==> src/rtl/mac_rr_sched.sv <==
// mac_rr_sched: round-robin front end for a single shared mul_fp52 multiply-add
// unit (res = a*2^ea * b*2^eb + c*2^ec).
//
// Ports
//   clk, rst_n        clock, synchronous active-low reset
//   en                grant enable
//   req_valid/ready   per-requester handshake; ready is a combinational one-hot grant
//   req_dat           per requester {c, b, a}, 7-bit two's complement each
//   req_exp           per requester {ec, eb, ea}, 2-bit unsigned each
//   op_*_dat/op_*_exp registered operands driven into the MAC
//   mac_res           MAC result, MAC_LAT register stages after op_*
//   rsp_valid/id/res  one-cycle result pulse tagged with the owning requester
//   done_cnt          free-running count of delivered responses (wraps)
module mac_rr_sched #(
  parameter int NREQ    = 4,
  parameter int ID_W    = 2,
  parameter int MAC_LAT = 1
) (
  input  logic                 clk,
  input  logic                 rst_n,
  input  logic                 en,
  input  logic [NREQ-1:0]      req_valid,
  input  logic [NREQ-1:0][20:0] req_dat,
  input  logic [NREQ-1:0][5:0] req_exp,
  output logic [NREQ-1:0]      req_ready,
  output logic [6:0]           op_a_dat,
  output logic [6:0]           op_b_dat,
  output logic [6:0]           op_c_dat,
  output logic [1:0]           op_a_exp,
  output logic [1:0]           op_b_exp,
  output logic [1:0]           op_c_exp,
  input  logic [19:0]          mac_res,
  output logic                 rsp_valid,
  output logic [ID_W-1:0]      rsp_id,
  output logic [19:0]          rsp_res,
  output logic [15:0]          done_cnt
);

  localparam int IW = (NREQ > 1) ? $clog2(NREQ) : 1;

  typedef struct packed {
    logic [6:0] c;
    logic [6:0] b;
    logic [6:0] a;
  } opd_t;

  typedef struct packed {
    logic [1:0] ec;
    logic [1:0] eb;
    logic [1:0] ea;
  } ope_t;

  logic [IW-1:0]   ptr, ptr_nxt, gidx, idx;
  logic [IW:0]     sum;
  logic [NREQ-1:0] grant;
  logic            found, accept;
  opd_t            sel_d;
  ope_t            sel_e;

  // Scan from ptr upward, wrapping; first valid requester wins. ptr < NREQ
  // and k < NREQ, so one conditional subtract is enough for the modulo.
  always_comb begin
    grant = '0;
    gidx  = '0;
    found = 1'b0;
    sum   = '0;
    idx   = '0;
    for (int k = 0; k < NREQ; k++) begin
      sum = {1'b0, ptr} + (IW+1)'(k);
      if (sum >= (IW+1)'(NREQ)) sum = sum - (IW+1)'(NREQ);
      idx = sum[IW-1:0];
      if (!found && req_valid[idx]) begin
        grant[idx] = 1'b1;
        gidx       = idx;
        found      = 1'b1;
      end
    end
  end

  // Grant is masked by reset as well so nothing looks accepted while held.
  assign req_ready = (rst_n && en) ? grant : '0;
  assign accept    = |req_ready;
  assign ptr_nxt   = (gidx == IW'(NREQ-1)) ? '0 : gidx + 1'b1;
  assign sel_d     = opd_t'(req_dat[gidx]);
  assign sel_e     = ope_t'(req_exp[gidx]);

  always_ff @(posedge clk) begin
    if (!rst_n) begin
      ptr      <= '0;
      op_a_dat <= '0;
      op_b_dat <= '0;
      op_c_dat <= '0;
      op_a_exp <= '0;
      op_b_exp <= '0;
      op_c_exp <= '0;
    end else if (accept) begin
      ptr      <= ptr_nxt;
      op_a_dat <= sel_d.a;
      op_b_dat <= sel_d.b;
      op_c_dat <= sel_d.c;
      op_a_exp <= sel_e.ea;
      op_b_exp <= sel_e.eb;
      op_c_exp <= sel_e.ec;
    end
  end

  // Tag pipe tracks the MAC: stage 0 lines up with op_*, stage MAC_LAT with
  // mac_res. Stage 0 reloads every cycle so bubbles propagate as vld = 0.
  logic [MAC_LAT:0]           vld_pipe;
  logic [MAC_LAT:0][ID_W-1:0] id_pipe;

  always_ff @(posedge clk) begin
    if (!rst_n) begin
      vld_pipe <= '0;
      id_pipe  <= '0;
    end else begin
      vld_pipe[0] <= accept;
      id_pipe[0]  <= ID_W'(gidx);
      for (int s = 1; s <= MAC_LAT; s++) begin
        vld_pipe[s] <= vld_pipe[s-1];
        id_pipe[s]  <= id_pipe[s-1];
      end
    end
  end

  always_ff @(posedge clk) begin
    if (!rst_n) begin
      rsp_valid <= 1'b0;
      rsp_id    <= '0;
      rsp_res   <= '0;
      done_cnt  <= '0;
    end else begin
      rsp_valid <= vld_pipe[MAC_LAT];
      if (vld_pipe[MAC_LAT]) begin
        rsp_id  <= id_pipe[MAC_LAT];
        rsp_res <= mac_res;
      end
      if (rsp_valid) done_cnt <= done_cnt + 16'd1;
    end
  end

endmodule

==> config.mk <==
export PLATFORM = ihp-sg13g2
export DESIGN_NAME = mac_rr_sched
export DESIGN_NICKNAME = d
export VERILOG_FILES = /design/src/rtl/mac_rr_sched.sv
export SDC_FILE = /design/constraint.sdc
export NUM_CORES = 1
export LEC_CHECK = 0
export BUFFER_PORTS_ARGS = -buffer_cell sg13g2_buf_2
export CAP_MARGIN = 10
export CORE_ASPECT_RATIO = 0.9
export CORE_UTILIZATION = 50
export DETAILED_ROUTE_END_ITERATION = 10
export PLACE_DENSITY = 0.91
export SETUP_SLACK_MARGIN = 0.3
export SLEW_MARGIN = 20
export SYNTH_ARGS = -nofsm -noshare
export SYNTH_HDL_FRONTEND = slang
export SYNTH_SLANG_ARGS = --single-unit
==> constraint.sdc <==
create_clock -name clk -period 1.4 [get_ports clk]
set_input_delay 0.14 -clock clk [delete_from_list [all_inputs] [get_ports clk]]
set_output_delay 0.14 -clock clk [all_outputs]
set_load 0.02 [all_outputs]
==> results.ini, run 1 <==
[worst_setup_path]
r2r_start=ptr[0]
r2r_slack_ns=-0.003
r2r_end=op_a_dat[2]
cp_cell_sequence=buf_2 > and2_1 > a22oi_1 > buf_2 > buf_16 > buf_16 > nand3_1 > a221oi_1 > nand3b_1
critPathMaxFanout=8
worstSetupEndpoint=op_a_dat[2]
crit_path_start=ptr[0]
crit_required_ns=1.61
slowest_delay_ns=0.22
reg2reg_depth=9
critPathSlowestCell=a221oi_1
critical_path_class=reg2reg
end_kind=flop
critPathLaunchType=flop
arrival_ns=1.62

[yosys]
postSynthCellCount=530
synth-seq-cells=74
ys_warn_count=1
ys_types=29
synth-seq-area-share=0.443
syn_avg_cell_area_sq_um=15.4
synthesis.area_sq_mm=0.00818

[global_route]
grt_usage=0.118
antenna_found_initial=0
grt_pass1_wl_microns=35400
grt_use_metal4=0.00659
overflow=0
grt_pass1_vias=5097
grt-busiest-layer=Metal2
use_metal2=0.296
grt_max_degree=17
metal3_usage=0.182

[place]
pre_cts_slack_ns=-0.0263
dp.cells=828
dpl.hpwl_microns=18600
finalWeightedCongestion=0.655
placed_area_sq_mm=0.0108
port_buffers=204

[timing]
tightestPinTransition_ns=0.235
finalSetupViolations=1
rsz0062_at_grt=yes
slew-limit-headroom=0.906
fin_crit_ns=1.40
hold_viol=0
fin_crit_sh=1.00
hold_ws_ns=0.0347
clock.fmax_mhz=713
setup_ws_ns=-0.00326
fin_skew_ns=0.00791
drv_slew=0
drv_fanout=1

[die]
core_sq_mm=0.0157
die_area_sq_mm=0.0266
start_util=0.520
die_w_microns=170
io_pins=205
row_count=31
n_tap_cell=0
die_height_microns=156

[route]
wl_metal2_microns=13100
drc=0
wl_metal3_microns=11000
routed_wirelength_microns=26400
routedWlPerCell_microns=29.2
vias=5418
viasPerCell=6.00
wl_metal4_microns=2200
ant_nets=0
drt-initial-drc-count=672
drt_pass1_iterations=5

[clocking]
cts_buffer_depth=2
clock_latency_ns=0.34
cts_inserted_buffers=17
htreeDepth=4
cts_hold_buf=0
ctsRootBufferMaster=buf_4
clk_pin_slew_ns=0.03
cts_tree=built
cts_num_sinks=74

[pwr]
static-leakage-power_nw=324
vdd_drop_max_mv=9.54
p_per_area_mw_per_mm2=449

[hold_path]
min_path_type=in2reg

[cells_and_area]
fin_nets=1025
drive_above_1_share=0.343
ff_latch_area_sq_mm=0.00364
final_area_sq_mm=0.0125
nFillCells=591
insertedDiodeCount=0
multi_input_area_sq_mm=0.00399
instances_no_fill=903
syn_to_final_growth_pct=52.3
post-route-util=0.791

[run_status]
status=finished with violations
violations=fanout limit, setup timing

[flow_run]
cap_violations=0

[area by class of cell]
type,count,area share
Clock buffer,26,0.0367
Clock inverter,6,0.00262
Inverter,37,0.0167
Multi-Input combinational cell,363,0.320
Sequential cell,74,0.292
Tie cell,74,0.0431
Timing Repair Buffer,323,0.289
[cell usage after synthesis]
master    number  area, sq um
a21o_1         1         12.7
a21oi_1       34          308
a221oi_1      29          421
a22oi_1        1         10.8
and2_1        45          408
and3_1        29          368
and4_1         1         14.5
buf_1         28          203
buf_2         26          236
buf_4          1         14.5
dfrbpq_1      74         3630
inv_1         37          201
mux2_1        22          399
nand2_1       35          254
nand2b_1       4         36.3
nand3_1       32          290
nand3b_1      27          343
nand4_1        5         54.4
nor2_1        11         79.8
nor2b_1        7         63.5
nor2b_2        1         12.7
nor3_1         2         18.1
nor4_1         1         10.9
nor4_2         1         21.8
o21ai_1       58          526
or2_1          1         9.07
tiehi          1         7.26
xnor2_1       11          160
xor2_1         5         72.6
[power breakdown]
| group | switching, mW | internal (mW) |
|---|---|---|
| clock network | 0.626 | 0.946 |
| logic | 0.496 | 0.454 |
| registers | 0.0495 | 3.02 |
[how the worst min path moves through the flow]
stage | from | end | cells after the start
after global routing | rst_n | id_pipe[0] | 2
after CTS | rst_n | ptr[1] | 3
after floorplan | id_pipe[0] | id_pipe[2] | 1
after detailed placement | id_pipe[1] | id_pipe[3] | 1
after global placement | id_pipe[1] | id_pipe[3] | 1
final | rst_n | id_pipe[0] | 2
[cells in the final DEF (no fill, tap or decap), types with 3 or more instances in the layout]
| cell type | netlist | final |
|---|---|---|
| nand4_1 | 5 | 5 |
| nor2_1 | 11 | 8 |
| buf_16 | 0 | 10 |
| inv_1 | 37 | 41 |
| nand3_1 | 32 | 32 |
| and3_1 | 29 | 29 |
| a21oi_2 | 0 | 8 |
| buf_8 | 0 | 42 |
| o21ai_1 | 58 | 58 |
| buf_2 | 26 | 218 |
| nor2_2 | 0 | 3 |
| nor2b_1 | 7 | 6 |
| a221oi_1 | 29 | 29 |
| dfrbpq_1 | 74 | 64 |
| a21oi_1 | 34 | 26 |
| nand2_1 | 35 | 33 |
| xnor2_1 | 11 | 11 |
| mux2_1 | 22 | 22 |
| xor2_1 | 5 | 5 |
| nand2b_1 | 4 | 3 |
| nand3b_1 | 27 | 27 |
| dfrbpq_2 | 0 | 10 |
| tiehi | 1 | 74 |
| buf_4 | 1 | 8 |
| buf_1 | 28 | 71 |
| and2_1 | 45 | 44 |
[worst max-delay path: cells and delay by family, from the launching register on]
family	cells	cell delay [ns]
AND/OR/NAND/NOR	3	0.31
flip-flops	1	0.21
buffers and inverters	4	0.40
AO/OA/AOI/OAI	2	0.36
[routing by layer]
| layer | vias up | part of all wire |
|---|---|---|
| Metal1 | 2562 | - |
| Metal2 | 2503 | 0.50 |
| Metal3 | 353 | 0.42 |
| Metal4 | 0 | 0.083 |
| Metal5 | - | 0 |
[what timing repair did]
item	in CTS	in global routing
setup endpoints to repair	39	42
pin swaps	24	51
gates resized for setup	37	72
setup buffers	25	18
[logic make-up (layout without fill, tap and decap cells)]
kind of cell / after synthesis / count (layout) / synth area share
AOI/OAI and AO/OA: 123 / 123 / 0.156
xor gates and xnor gates: 16 / 16 / 0.0284
buffers and inverters: 92 / 392 / 0.0800
DFF: 74 / 74 / 0.443
muxes: 22 / 22 / 0.0488
other: 1 / 74 / 0.000887
and+or+nand+nor: 202 / 202 / 0.243
[flip-flops by register name, summed over array words and instances, names as in the netlist]
signal,count
op_c_dat,7
ptr,2
id_pipe,4
op_a_dat,7
vld_pipe,2
op_c_exp,2
rsp_id,2
rsp_res,20
done_cnt,16
op_a_exp,2
op_b_dat,7
op_b_exp,2
rsp_valid,1
[stage by stage]
stage / total power [mW] / TNS (ns)
final: 5.59 / -0.00326
after CTS: 5.48 / 0
after detailed placement: 3.89 / -0.0327
after floorplan: 3.55 / 0
after global placement: 3.85 / 0
after global routing: 5.79 / -0.275
(Power assumes the default switching activity.)
==> run 2: changes to the inputs <==
==> constraint.sdc (replaced) <==
create_clock -name clk -period 1.4 [get_ports clk]
set_input_delay 0.21 -clock clk [delete_from_list [all_inputs] [get_ports clk]]
set_output_delay 0.21 -clock clk [all_outputs]
set_load 0.02 [all_outputs]
==> results.ini, run 2 (synthesis results as in run 1) <==
[run_status]
status=finished with violations  ; unchanged
violations=fanout limit, setup timing  ; unchanged

[route]
vias=5307  ; was 5418
routed_wirelength_microns=24100  ; was 26400 microns
drt_pass1_iterations=5  ; unchanged
wl_metal3_microns=10600  ; was 11000 microns
wl_metal4_microns=1610  ; was 2200 microns
wl_metal2_microns=11900  ; was 13100 microns
drt-initial-drc-count=433  ; was 672
drc=0  ; unchanged
viasPerCell=5.80  ; was 6.00
routedWlPerCell_microns=26.4  ; was 29.2 microns
ant_nets=0  ; unchanged

[hold_path]
holdPathEnd=rsp_res[18]  ; was id_pipe[0]
min_path_type=in2reg  ; unchanged
holdPathStages=2  ; unchanged
worstHoldStart=rst_n  ; unchanged

[place]
port_buffers=204  ; unchanged
dpl.hpwl_microns=18500  ; was 18600 microns
dp.cells=834  ; was 828
pre_cts_slack_ns=-0.0398  ; was -0.0263 ns
finalWeightedCongestion=0.615  ; was 0.655

[pwr]
netSwitchingPower_mw=1.13  ; was 1.17 mW
vdd_drop_max_mv=12.4  ; was 9.54 mV
p_int_mw=4.41  ; was 4.42 mW
p_seq_frac=0.553  ; was 0.549
clkPwrFrac=0.280  ; was 0.281
pwr-share-comb=0.167  ; was 0.170
static-leakage-power_nw=327  ; was 324 nW
p_per_area_mw_per_mm2=455  ; was 449 mW/mm^2
swShare=0.205  ; was 0.210

[cells_and_area]
nFillCells=639  ; was 591
final_common_cell=buf_2  ; unchanged
fin_nets=1037  ; was 1025
reg_top3=rsp_res x20, done_cnt x16  ; unchanged
drive_above_1_share=0.334  ; was 0.343
syn_to_final_growth_pct=48.8  ; was 52.3%
instances_no_fill=915  ; was 903
largest_reg_flops=20  ; unchanged
final_cell_mix=buf_2, buf_1, tiehi  ; was buf_2, tiehi, buf_1
regMostFlops=rsp_res  ; unchanged
insertedDiodeCount=0  ; unchanged

[timing]
hold_ws_ns=0.0703  ; was 0.0347 ns
setup_ws_ns=-0.110  ; was -0.00326 ns
clock.fmax_mhz=662  ; was 713 MHz
fin_crit_ns=1.51  ; was 1.40 ns
tightestPinTransition_ns=0.258  ; was 0.235 ns
drv_fanout=1  ; unchanged
rsz0062_at_grt=yes  ; unchanged
hold_viol=0  ; unchanged
finalSetupViolations=15  ; was 1
slew-limit-headroom=0.897  ; was 0.906
drv_slew=0  ; unchanged
fin_skew_ns=0.00598  ; was 0.00791 ns
fin_crit_sh=1.08  ; was 1.00

[worst_setup_path]
end_kind=flop  ; unchanged
critical_path_class=reg2reg  ; unchanged
critPathLaunchType=flop  ; unchanged
reg2reg_depth=15  ; was 9
r2r_end=ptr[1]  ; was op_a_dat[2]
r2r_start=ptr[0]  ; unchanged
crit_required_ns=1.61  ; about the same
r2r_slack_ns=-0.11  ; was -0.003 ns
arrival_ns=1.72  ; was 1.62 ns
critPathMaxFanout=5  ; was 8

[die]
die_w_microns=170  ; unchanged
row_count=31  ; unchanged
start_util=0.520  ; unchanged
n_tap_cell=0  ; unchanged
die_area_sq_mm=0.0266  ; unchanged
die_height_microns=156  ; unchanged
core_sq_mm=0.0157  ; unchanged
io_pins=205  ; unchanged

[clocking]
cts_buffer_depth=2  ; unchanged
cts_num_sinks=74  ; unchanged
cts_inserted_buffers=17  ; unchanged
ctsRootBufferMaster=buf_4  ; unchanged
cts_tree=built  ; unchanged
htreeDepth=4  ; unchanged
clk_pin_slew_ns=0.03  ; about the same
clock_latency_ns=0.33  ; was 0.34 ns
cts_hold_buf=0  ; unchanged

[global_route]
grt_pass1_wl_microns=35800  ; was 35400 microns
metal3_usage=0.184  ; was 0.182
grt_pass1_vias=5157  ; was 5097
grt_max_degree=17  ; unchanged
antenna_found_initial=0  ; unchanged
grt_use_metal4=0.00451  ; was 0.00659
grt-busiest-layer=Metal2  ; unchanged
use_metal2=0.309  ; was 0.296
overflow=0  ; unchanged
grt_usage=0.120  ; was 0.118

[flow_run]
cap_violations=0  ; unchanged

## run 2: cell types whose count changed in the layout (fill, tap and decap cells not counted), sizes merged
cell,previous run,this run
buf,349,361
## run 2: power groups by stage
| stage | sequential [mW] | clock, mW | combinational (mW) |
|---|---|---|---|
| 2_1_floorplan | 3.14 | 0 | 0.424 |
| 3_3_place_gp | 3.09 | 0 | 0.757 |
| 3_5_place_dp | 3.10 | 0 | 0.789 |
| 4_1_cts | 3.06 | 1.57 | 0.873 |
| 5_1_grt | 3.07 | 1.68 | 0.993 |
| 6_report | 3.06 | 1.55 | 0.924 |
## run 2: final cells by class
class	count	area [sq um]	area share
clock buffer	26	457	0.0375
clock inverter	6	32.7	0.00268
inverter	37	203	0.0167
multi-input combinational	363	3970	0.326
sequential	74	3640	0.299
tie	74	537	0.0441
timing repair buffer	335	3330	0.274
## run 2: worst max-delay path by stage
| stage | start | to | slack (ns) | cells past startpoint |
|---|---|---|---|---|
| after floorplan | done_cnt[2] | done_cnt[15] | 0.20 | 5 |
| after global placement | req_valid[2] | op_b_exp[1] | 0.05 | 8 |
| after detailed placement | req_valid[0] | op_a_dat[2] | -0.04 | 8 |
| after CTS | ptr[0] | req_ready[3] | -0.02 | 6 |
| after global routing | ptr[0] | ptr[1] | -0.18 | 15 |
| final | ptr[0] | ptr[1] | -0.11 | 15 |
## run 2: critical path: stages (launching register included)
cell,delay (ns)
dfrbpq_2,0.21
nand2b_2,0.12
buf_8,0.08
a21oi_2,0.06
o21ai_1,0.11
nand2_1,0.10
buf_1,0.08
buf_1,0.07
buf_1,0.07
buf_1,0.08
buf_1,0.07
buf_1,0.07
buf_1,0.08
buf_1,0.08
buf_2,0.08
a21oi_2,0.05
## run 2: layer usage
metal | vias up | part of all wire
Metal5 | - | 0.0010
Metal2 | 2414 | 0.49
Metal4 | 4 | 0.067
Metal3 | 312 | 0.44
Metal1 | 2577 | -
## run 2: repair_timing
item                       4_1_cts  5_1_grt
pin swaps                       31       14
setup buffers                   33       16
resized for setup               59       18
setup endpoints to repair       38       42
## run 2: per-stage QoR
step / cell area, sq um / setup TNS [ns] / total power [mW] / utilization
4_1_cts: 12000 / -0.0325 / 5.51 / 0.759
5_1_grt: 12200 / -2.61 / 5.75 / 0.773
3_5_place_dp: 10800 / -0.0743 / 3.88 / 0.689
3_3_place_gp: 10800 / 0 / 3.85 / 0.689
6_report: 12200 / -0.494 / 5.54 / 0.773
2_1_floorplan: 8980 / 0 / 3.57 / -
==> run 3: changes to the inputs <==
--- a/config.mk
+++ b/config.mk
@@ -11,7 +11,7 @@
 export CORE_UTILIZATION = 50
 export DETAILED_ROUTE_END_ITERATION = 10
 export PLACE_DENSITY = 0.91
-export SETUP_SLACK_MARGIN = 0.3
+export SETUP_SLACK_MARGIN = 0.4
 export SLEW_MARGIN = 20
 export SYNTH_ARGS = -nofsm -noshare
 export SYNTH_HDL_FRONTEND = slang
==> results.ini, run 3 (synthesis results as in run 1) <==
[worst_setup_path]
reg2reg_depth=15  ; unchanged
r2r_start=ptr[1]  ; was ptr[0]
crit_required_ns=1.61  ; about the same
r2r_end=ptr[1]  ; unchanged
cp_cell_sequence=buf_1 > buf_2 > nand2_1 > o21ai_1 > nand2_1 > buf_1 > buf_1 > buf_1 > buf_1 > buf_1 > buf_1 > buf_1 > buf_1 > buf_1 > a21oi_1  ; was nand2b_2 > buf_8 > a21oi_2 > o21ai_1 > nand2_1 > buf_1 > buf_1 > buf_1 > buf_1 > buf_1 > buf_1 > buf_1 > buf_1 > buf_2 > a21oi_2
critPathMaxFanout=6  ; was 5
critPathLaunchType=flop  ; unchanged
crit_top_cell=buf_1  ; unchanged
r2r_slack_ns=-0.08  ; was -0.11 ns
arrival_ns=1.69  ; was 1.72 ns
end_kind=flop  ; unchanged
slowest_delay_ns=0.22  ; was 0.21 ns
critPathSlowestCell=dfrbpq_2  ; unchanged
critical_path_class=reg2reg  ; unchanged

[place]
pre_cts_slack_ns=-0.0992  ; was -0.0398 ns
finalWeightedCongestion=0.606  ; was 0.615
dpl.hpwl_microns=17900  ; was 18500 microns
port_buffers=204  ; unchanged

[clocking]
clock_latency_ns=0.34  ; was 0.33 ns
cts_num_sinks=74  ; unchanged
cts_hold_buf=0  ; unchanged
ctsRootBufferMaster=buf_4  ; unchanged
cts_tree=built  ; unchanged
cts_inserted_buffers=17  ; unchanged
htreeDepth=4  ; unchanged
clk_pin_slew_ns=0.04  ; was 0.03 ns
cts_buffer_depth=2  ; unchanged

[timing]
fin_skew_ns=0.00619  ; was 0.00598 ns
fin_crit_sh=1.06  ; was 1.08
tightestPinTransition_ns=0.237  ; was 0.258 ns
setup_ws_ns=-0.0795  ; was -0.110 ns
drv_fanout=1  ; unchanged
drv_slew=0  ; unchanged
fin_crit_ns=1.48  ; was 1.51 ns
clock.fmax_mhz=676  ; was 662 MHz
rsz0062_at_grt=yes  ; unchanged
fin_setup_tns_ns=-0.162  ; was -0.494 ns
finalSetupViolations=4  ; was 15
hold_viol=0  ; unchanged
slew-limit-headroom=0.905  ; was 0.897
hold_ws_ns=0.138  ; was 0.0703 ns

[die]
start_util=0.520  ; unchanged
n_tap_cell=0  ; unchanged
row_count=31  ; unchanged
io_pins=205  ; unchanged
core_sq_mm=0.0157  ; unchanged
die_w_microns=170  ; unchanged
die_area_sq_mm=0.0266  ; unchanged
die_height_microns=156  ; unchanged

[global_route]
use_metal2=0.287  ; was 0.309
grt_pass1_vias=5135  ; was 5157
grt_pass1_wl_microns=35200  ; was 35800 microns
grt_use_metal4=0.00798  ; was 0.00451
grt_max_degree=17  ; unchanged
overflow=0  ; unchanged
grt_usage=0.117  ; was 0.120
grt-busiest-layer=Metal2  ; unchanged
metal3_usage=0.186  ; was 0.184
antenna_found_initial=0  ; unchanged

[pwr]
vdd_drop_max_mv=4.49  ; was 12.4 mV
static-leakage-power_nw=329  ; was 327 nW
p_per_area_mw_per_mm2=456  ; was 455 mW/mm^2

[hold_path]
holdPathStages=3  ; was 2
holdPathEnd=rsp_res[15]  ; was rsp_res[18]
min_path_type=in2reg  ; unchanged
worstHoldStart=mac_res[15]  ; was rst_n

[route]
ant_nets=0  ; unchanged
drt-initial-drc-count=466  ; was 433
routed_wirelength_microns=24100  ; about the same
viasPerCell=5.76  ; was 5.80
wl_metal3_microns=10900  ; was 10600 microns
wl_metal2_microns=11700  ; was 11900 microns
wl_metal4_microns=1550  ; was 1610 microns
drc=0  ; unchanged
routedWlPerCell_microns=26.5  ; was 26.4 microns
drt_pass1_iterations=5  ; unchanged
vias=5244  ; was 5307

[cells_and_area]
nFillCells=641  ; was 639
insertedDiodeCount=0  ; unchanged
ff_latch_area_sq_mm=0.00365  ; was 0.00364 sq mm
post-route-util=0.771  ; was 0.773
syn_to_final_growth_pct=48.3  ; was 48.8%
multi_input_area_sq_mm=0.00398  ; was 0.00397 sq mm
drive_above_1_share=0.337  ; was 0.334
regMostFlops=rsp_res  ; unchanged
largest_reg_flops=20  ; unchanged
reg_top3=rsp_res x20, done_cnt x16  ; unchanged
fin_nets=1032  ; was 1037
final_cell_mix=buf_2, buf_1, tiehi  ; unchanged
final_common_cell=buf_2  ; unchanged

[flow_run]
cap_violations=0  ; unchanged

[run_status]
status=finished with violations  ; unchanged
violations=fanout limit, setup timing  ; unchanged

==> run 3: cell count changes in the layout (fill, tap and decap cells not counted), sizes merged <==
| cell | before | now |
|---|---|---|
| buf | 361 | 356 |
==> run 3: worst max-delay path by stage <==
| stage | from | end | slack, ns | cells after the start |
|---|---|---|---|---|
| 2_1_floorplan | done_cnt[2] | done_cnt[15] | 0.20 | 5 |
| 3_3_place_gp | req_valid[0] | op_a_dat[6] | -0.007 | 8 |
| 3_5_place_dp | req_valid[1] | op_c_dat[4] | -0.1 | 10 |
| 4_1_cts | ptr[0] | req_ready[2] | 0.01 | 6 |
| 5_1_grt | ptr[1] | ptr[1] | -0.15 | 15 |
| 6_report | ptr[1] | ptr[1] | -0.08 | 15 |
==> run 3: area by class of cell <==
type / instances / area share
tie: 74 / 0.0443
inverter: 37 / 0.0167
clock inverter: 6 / 0.00269
clock buffer: 26 / 0.0377
timing repair buffer: 330 / 0.270
sequential: 74 / 0.300
multi-input combinational: 363 / 0.328
==> run 3: per-stage QoR <==
stage,power [mW],area (sq um),instances
4_1_cts,5.49,11900,895
3_3_place_gp,3.84,10800,831
3_5_place_dp,3.87,10800,832
6_report,5.53,12100,910
2_1_floorplan,3.57,8980,603
5_1_grt,5.75,12100,910
==> run 3: power by group <==
part / switching (mW) / internal, mW
sequential: 0.0470 / 3.02
clock: 0.611 / 0.946
combinational: 0.474 / 0.434
==> run 3: timing repair <==
action | CTS | global route
endpoints found under the setup margin | 40 | 50
setup buffers | 31 | 15
resized for setup | 52 | 31
pin swaps | 39 | 24
==> run 3: worst max-delay path, delay by kind of cell, from the launching register on <==
kind,cells,cell delay (ns)
AOI/OAI and AO/OA,2,0.15
buffers and inverters,11,0.76
DFF,1,0.22
and+or+nand+nor,2,0.21
==> run 3: metal layers <==
| metal | up-vias | share of wire |
|---|---|---|
| Metal1 | 2574 | - |
| Metal2 | 2390 | 0.48 |
| Metal3 | 276 | 0.45 |
| Metal4 | 4 | 0.064 |
| Metal5 | - | 0.00041 |
